$ cat src/rtl/sigmoid_pkg.sv
// sigmoid_pkg: fixed-point constants and per-stage control type for sigmoid_pipe.
// Constants are functions of the fractional width F (1.0 == 2^F); saturation rails sit at +/-4.0.
// The mode field exists only when SIGMOID_TANH_EN is defined.
package sigmoid_pkg;

  // 1.0 in fixed point
  function automatic int sig_one(input int f);
    return 1 << f;
  endfunction

  // +4.0: at or above this the sigmoid is pinned to 1.0
  function automatic int sig_sat_pos(input int f);
    return 4 << f;
  endfunction

  // -4.0: at or below this the sigmoid is pinned to 0
  function automatic int sig_sat_neg(input int f);
    return -(4 << f);
  endfunction

  // Control that travels beside t / product through the stages
  typedef struct packed {
    logic vld;
`ifdef SIGMOID_TANH_EN
    logic mode;
`endif
    logic sat;
    logic sign;
  } sig_ctl_t;

endpackage

$ cat src/rtl/sigmoid_lane.sv
// sigmoid_lane: one channel of the piecewise-quadratic sigmoid (tanh with SIGMOID_TANH_EN).
// Latency: 3 register stages (S1 classify/t, S2 t*t, S3 final add + output register).
// Backpressure: all stages hold while i_en is low; the control owner decides when to advance.
module sigmoid_lane
  import sigmoid_pkg::*;
#(
  parameter int W = 16,
  parameter int F = W / 2
) (
  input  logic         clk,
  input  logic         rst,
  input  logic         i_en,
  input  logic         i_vld,
`ifdef SIGMOID_TANH_EN
  input  logic         i_mode,
`endif
  input  logic [W-1:0] i_x,
  output logic [W-1:0] o_y,
  output logic         o_sat
);

  localparam logic        [W-1:0]   ONE_W   = W'(sig_one(F));
  localparam logic        [2*W-1:0] ONE_2W  = (2*W)'(sig_one(F));
  localparam logic signed [W-1:0]   SAT_POS = W'(sig_sat_pos(F));
  localparam logic signed [W-1:0]   SAT_NEG = W'(sig_sat_neg(F));

  logic signed [W-1:0] w_xc;
  logic                w_sat;
  logic        [W-1:0] w_abs;
  logic        [W-1:0] w_t;
  logic      [2*W-1:0] w_sig;
  logic      [2*W-1:0] w_y;

  sig_ctl_t            r_c1;
  sig_ctl_t            r_c2;
  logic        [W-1:0] r_t;
  logic      [2*W-1:0] r_prod;

`ifdef SIGMOID_TANH_EN
  localparam logic signed [W:0] SAT_POS_X = (W+1)'(sig_sat_pos(F));
  localparam logic signed [W:0] SAT_NEG_X = (W+1)'(sig_sat_neg(F));
  logic signed [W:0] w_x2;
  assign w_x2 = $signed({i_x, 1'b0});

  // tanh feeds the core with 2x, clamped to the rails so it cannot wrap
  always_comb begin
    w_xc = $signed(i_x);
    if (i_mode) begin
      if (w_x2 > SAT_POS_X)      w_xc = SAT_POS;
      else if (w_x2 < SAT_NEG_X) w_xc = SAT_NEG;
      else                       w_xc = w_x2[W-1:0];
    end
  end
`else
  assign w_xc = $signed(i_x);
`endif

  // Rails are tested on the raw operand, so |x| below is only used when |x| < 4.0
  assign w_sat = (w_xc >= SAT_POS) || (w_xc <= SAT_NEG);
  assign w_abs = w_xc[W-1] ? ($unsigned(~w_xc) + 1'b1) : $unsigned(w_xc);
  assign w_t   = ONE_W - (w_abs >> 2);

  // Final add: rail value or 1/2*t^2 reflected by sign; tanh rescales as 2*sig - 1
  always_comb begin
    if (r_c2.sat)       w_sig = r_c2.sign ? '0 : ONE_2W;
    else if (r_c2.sign) w_sig = r_prod >> (F + 1);
    else                w_sig = ONE_2W - (r_prod >> (F + 1));
    w_y = w_sig;
`ifdef SIGMOID_TANH_EN
    if (r_c2.mode) w_y = (w_sig << 1) - ONE_2W;
`endif
  end

  // S1 control: valid, rail hit and sign of the core operand
  always_ff @(posedge clk) begin
    if (rst) begin
      r_c1 <= '0;
    end else if (i_en) begin
      r_c1.vld  <= i_vld;
      r_c1.sat  <= w_sat;
      r_c1.sign <= w_xc[W-1];
`ifdef SIGMOID_TANH_EN
      r_c1.mode <= i_mode;
`endif
    end
  end

  // S1 data: t is only loaded for real vectors; bubbles leave it stale
  always_ff @(posedge clk) begin
    if (i_en && i_vld) r_t <= w_t;
  end

  // S2 control: follows S1 on every advance, bubbles included
  always_ff @(posedge clk) begin
    if (rst)       r_c2 <= '0;
    else if (i_en) r_c2 <= r_c1;
  end

  // S2 data: full 2W-bit square of t, no truncation here
  always_ff @(posedge clk) begin
    if (i_en && r_c1.vld) r_prod <= (2*W)'(r_t) * (2*W)'(r_t);
  end

  // S3 output register: truncated to W bits only at this point
  always_ff @(posedge clk) begin
    if (rst) begin
      o_y   <= '0;
      o_sat <= 1'b0;
    end else if (i_en && r_c2.vld) begin
      o_y   <= W'(w_y);
      o_sat <= r_c2.sat;
    end
  end

endmodule

$ cat src/rtl/sigmoid_pipe.sv
// sigmoid_pipe: LANES-wide sigmoid (or tanh when SIGMOID_TANH_EN is defined) sharing one valid/ready pair.
// Latency: 3 cycles input transfer to out_valid, 1 vector per cycle.
// Backpressure: whole pipe stalls when out_valid && !out_ready; in_ready mirrors the advance enable.
module sigmoid_pipe
  import sigmoid_pkg::*;
#(
  parameter int W     = 16,
  parameter int F     = W / 2,
  parameter int LANES = 4
) (
  input  logic               clk,
  input  logic               rst,
  input  logic               in_valid,
  output logic               in_ready,
  input  logic [LANES*W-1:0] in_data,
`ifdef SIGMOID_TANH_EN
  input  logic               in_mode,
`endif
  output logic               out_valid,
  input  logic               out_ready,
  output logic [LANES*W-1:0] out_data,
  output logic [LANES-1:0]   out_sat
);

  logic       w_en;
  logic [2:0] r_vld;

  // Advance whenever the output slot is empty or being drained
  assign w_en      = !r_vld[2] || out_ready;
  assign in_ready  = w_en;
  assign out_valid = r_vld[2];

  // Stage valid bits shift together; a low in_valid becomes a bubble that is kept while stalled
  always_ff @(posedge clk) begin
    if (rst)       r_vld <= '0;
    else if (w_en) r_vld <= {r_vld[1:0], in_valid};
  end

  for (genvar g = 0; g < LANES; g++) begin : g_lane
    sigmoid_lane #(
      .W (W),
      .F (F)
    ) u_lane (
      .clk    (clk),
      .rst    (rst),
      .i_en   (w_en),
      .i_vld  (in_valid),
`ifdef SIGMOID_TANH_EN
      .i_mode (in_mode),
`endif
      .i_x    (in_data[g*W +: W]),
      .o_y    (out_data[g*W +: W]),
      .o_sat  (out_sat[g])
    );
  end

endmodule

$ cat config.mk
export PLATFORM = ihp-sg13g2
export DESIGN_NAME = sigmoid_pipe
export DESIGN_NICKNAME = d
export VERILOG_FILES = /design/src/rtl/sigmoid_pkg.sv /design/src/rtl/sigmoid_lane.sv /design/src/rtl/sigmoid_pipe.sv
export SDC_FILE = /design/constraint.sdc
export NUM_CORES = 2
export LEC_CHECK = 0
export BUFFER_PORTS_ARGS = -buffer_cell sg13g2_buf_2
export CAP_MARGIN = 20
export CORE_ASPECT_RATIO = 0.8
export CORE_MARGIN = 24
export CORE_UTILIZATION = 60
export DETAILED_ROUTE_END_ITERATION = 7
export PLACE_DENSITY = 0.84
export SYNTH_ARGS = -nofsm -noshare
export SYNTH_HDL_FRONTEND = slang
export SYNTH_SLANG_ARGS = --single-unit
$ cat constraint.sdc
create_clock -name clk -period 10.6 [get_ports clk]
set_clock_uncertainty 0.2 [all_clocks]
set_input_delay 3.18 -clock clk [delete_from_list [all_inputs] [get_ports clk]]
set_output_delay 3.18 -clock clk [all_outputs]
set_load 0.02 [all_outputs]
## Word-level counts from Yosys, hierarchy flattened

Cells that the tools add are included.

- Bits in registers: 253
- Input bits: 68
- Output and inout port bits: 70

- $add $sub $neg: 12
- Multiply operators: 4
- Magnitude comparators: 8
- Mux-type cells: 16
- Bitwise operators: 4
- Reduce and logical (&&, ||, !) cells: 9

Operators with widths:

| cell | count |
|---|---|
| two-way mux 16 bit | 12 |
| multiplier 16 x 16 -> 25 bit | 4 |
| adder 16 x 1 -> 16 bit, second input constant | 4 |
| greater-or-equal comparator 16 x 12 -> 1 bit, second input constant | 4 |
| <= comparator 16 x 11 -> 1 bit, second input constant | 4 |
| inverter 16 bit | 4 |
| subtractor 9 x 16 -> 16 bit, first input constant | 4 |
| subtractor 9 x 14 -> 15 bit, first input constant | 4 |
| two-way mux 9 bit | 4 |
| logical OR 1 bit | 5 |
| logical AND 1 bit | 3 |
| logical NOT 1 bit | 1 |

## Logic depth before layout (Yosys ltp)

- Word-level depth: 4
- Gate-level depth with buffers: 34

## Hierarchy

A second synthesis with hierarchy kept.

- Cells, all modules: 7,741
- Area, all modules: 87,991.0 µm²

Modules (own cells, without submodules):

| module | times used | cells an instance | area each (µm²) |
|---|---|---|---|
| sigmoid_lane | 4 | 1,932 | 21,933.8 |
| sigmoid_pipe | 1 | 13 | 255.8 |

## Least setup slack after synthesis

Ideal clock, no wire load.

- Path kind: input to output
- Start: input port out_ready
- End: output port in_ready
- Data arrival time: 3,796 ps
- Setup slack: 3,424 ps
- Stages: 5
- Buffers on the path: 3
- Path through: nor2b_1 buf_1 inv_1 buf_1 buf_1

- Longest elaborated chain between the ends: 1

Ends and longest elaborated chain:

| element | RTL line | source |
|---|---|---|
| from (decl) | sigmoid_pipe.sv:20 | `input logic out_ready,` |
| logical OR 1 bit | sigmoid_pipe.sv:29 | `assign w_en = !r_vld[2] \|\| out_ready;` |
| to (decl) | sigmoid_pipe.sv:14 | `output logic in_ready,` |

Every way passes these cells.

## Worst setup path after layout

Same ends and word-level chain as after synthesis.

==> results.md <==
* CTS max path bufs at 3
* H-tree depth at 2
* Required time worst endpoint at 7220 ps
* Slew Viols, Final at 0
* Number of buffers added on ports at roughly 140
* CP max FO at 3
* Vias in the first global route at ~43000
* Initial antenna violation count at 0
* First-pass GRT wire length at 262000 µm
* Most frequent cells in the layout: nand2_1 (967), xnor2_1 (851), o21ai_1 (755)
* Max-fanout violation count at 0
* GR Overflow Total at 0
* Die area at around 170000 µm²
* Most frequent CP cell: buf_2
* Setup TNS at 0 ps
* Hold Buf Count CTS at 0
* Share of cells above drive strength 1 at 2.67%
* Post-CTS setup buffers at 0
* Hold path endpoint: g_lane[3].u_lane.r_prod[21]$_DFFE_PP_
* Relative slew slack at between 70% and 80%
* Synth Instances at about 7000
* Fmax at 140 MHz
* Die height at approximately 370 µm
* Antenna diode count at 0
* Final Critical Period at 7120 ps
* Post-synthesis sequential area ratio at about an eighth
* Rows at 84
* Clock Sinks at 207
* R2R Path Start: g_lane[2].u_lane.r_t[4]$_DFFE_PP_
* Post-route ant nets at 0
* Wirelength, routed at between 150000 and 200000 µm
* Clock transition at path regs at 30 ps
* Die width at between 400 and 500 µm
* DR vias at about 46000
* Slowest stage cell, crit path: nor2b_1
* Crit end category: output pin
* # fillers at between 7000 and 8000
* Via density at ~6.5
* WL/cell at ~24 µm
* Worst path bufs/invs at 3
* Top Family by Delay on Critical Path: buffers and inverters
* # IOs at roughly 140
* FF+latch area at between 10000 and 15000 µm²
* Synth warn at 1
* Worst Hold Launch: g_lane[3].u_lane.r_prod[21]$_DFFE_PP_
* WP data arrival at ~3700 ps
* Total GRT Usage at approximately an eighth
* CTS Buf Count at 32
* RSZ-0062 raised after global routing: false
* Status: completed
* Final hold violation count at 0
* Well-Tap Cells at 0
* Drt drc at 0
* Placer Congestion at approximately 0.53
* Worst R2R Path Depth at 29
* Critical path type: input pin to output pin
* Largest net degree at the start of global routing at 9
* #FFs+latches synth at 207
* Nets@finish at just over 7000
* Hold WC Path Type: flip-flop to flip-flop
* Count of maximum capacitance violations at 0
* DR iter-0 viols at approximately 3400
* Root buf cell: buf_16
* Clock latency on the worst-skew pair at 270 ps
* DPL Wire Length at about 140000 µm
* Area of the multi-input gates at between 50000 and 60000 µm²
* Ratio of final minimum period to clock period at around two thirds
* Main synth FF type: dfrbpq_1
* Cell breakdown of the critical path: buf_2, nor2b_1, inv_1, buf_2
* Final setup violating endpoints at 0
* Post-cts sizing count at 0
* Fin util at approximately three fifths
* Nature of the critical path startpoint: input pin
* Core area at 127000 µm²
* Worst-margin pin slew at about 560 ps
* Mapped Area at a little under 80000 µm²
* Critical Path Max Stage Delay at 200 ps
* DRT Pass-1 Iters at 5
* WHS Path Cells at 2
* Distinct cells, synth at 37
* Worst reg-to-reg setup slack at approximately 5100 ps
* Area Growth Syn to Fin at 1.41%
* Commonest non-fill, non-tap cell in the layout: nand2_1
* Reg2reg end: g_lane[2].u_lane.r_prod[24]$_DFFE_PP_
* Synth Area per Inst at ~11 µm²
* Starting Density at 60.6%
* CTS tree: built
-- cell type report --
type / instances / share of cell area (%)
Tie cell: 207 / 1.92
Sequential cell: 207 / 13.0
Timing Repair Buffer: 589 / 5.79
Inverter: 192 / 1.34
Clock buffer: 34 / 1.97
Multi-Input combinational cell: 5783 / 76.0
Clock inverter: 2 / 0.0163
-- stage by stage --
step                cells  hold WS (ps)  worst slack, ps  cell area [µm²]
floorplan            7183          62.4             3420            78500
global placement     6978          74.8             3360            76500
detailed placement   6978          78.6             3420            76500
CTS                  7014          85.4             3420            78100
global route         7014          94.1             3380            78100
finish               7014          83.6             3480            78100
-- worst reg2reg max path, delay by kind of cell, from the launching register on --
| kind | cells | stage delay (ps) |
|---|---|---|
| simple gates | 11 | 1790 |
| compound gates | 10 | 1560 |
| buf+inv | 4 | 830 |
| xor+xnor | 3 | 540 |
| flops | 1 | 290 |
| mux | 1 | 170 |
-- flip-flops by register name (all words and copies together), names as in the netlist --
register and flops:
g_lane.u_lane.r_prod 64, g_lane.u_lane.r_c2 8, g_lane.u_lane.o_sat 4, g_lane.u_lane.r_t 56, g_lane.u_lane.r_c1 8, r_vld 3
g_lane.u_lane.o_y 64
-- synth_stat cells (166+ instances only) --
cell / count / area (µm²)
a21oi_1: 485 / 4400
a22oi_1: 221 / 2400
buf_1: 627 / 4550
dfrbpq_1: 207 / 10100
inv_1: 190 / 1030
nand2_1: 967 / 7020
nand2b_1: 166 / 1510
nand3_1: 166 / 1510
nor2_1: 672 / 4880
o21ai_1: 755 / 6850
xnor2_1: 851 / 12400
xor2_1: 334 / 4850
-- logic make-up after synthesis --
group,after synthesis,synth area share [%]
buffers and inverters,986,9.78
xor gates and xnor gates,1185,22.3
other,1,0.00942
and+or+nand+nor,2752,29.5
DFF,207,13.2
muxes,113,2.71
AOI/OAI and AO/OA,1733,22.5
-- per-layer routing --
layer	track usage (%)	routed length [µm]	up-vias
Metal3	20.3	74200	2057
Metal4	0.840	13300	47
Metal5	0.00815	368	-
Metal1	-	-	23100
Metal2	29.4	78500	20500
-- how the worst max path moves through the flow --
stage          endpoint       from  cells past startpoint
6_report       in_ready  out_ready                      4
4_1_cts        in_ready  out_ready                      4
2_1_floorplan  in_ready  out_ready                      5
5_1_grt        in_ready  out_ready                      4
3_5_place_dp   in_ready  out_ready                      4
3_3_place_gp   in_ready  out_ready                      4
Power is not shown: default switching activity piles up to over one toggle a cycle in this logic, so the estimate is an artifact.
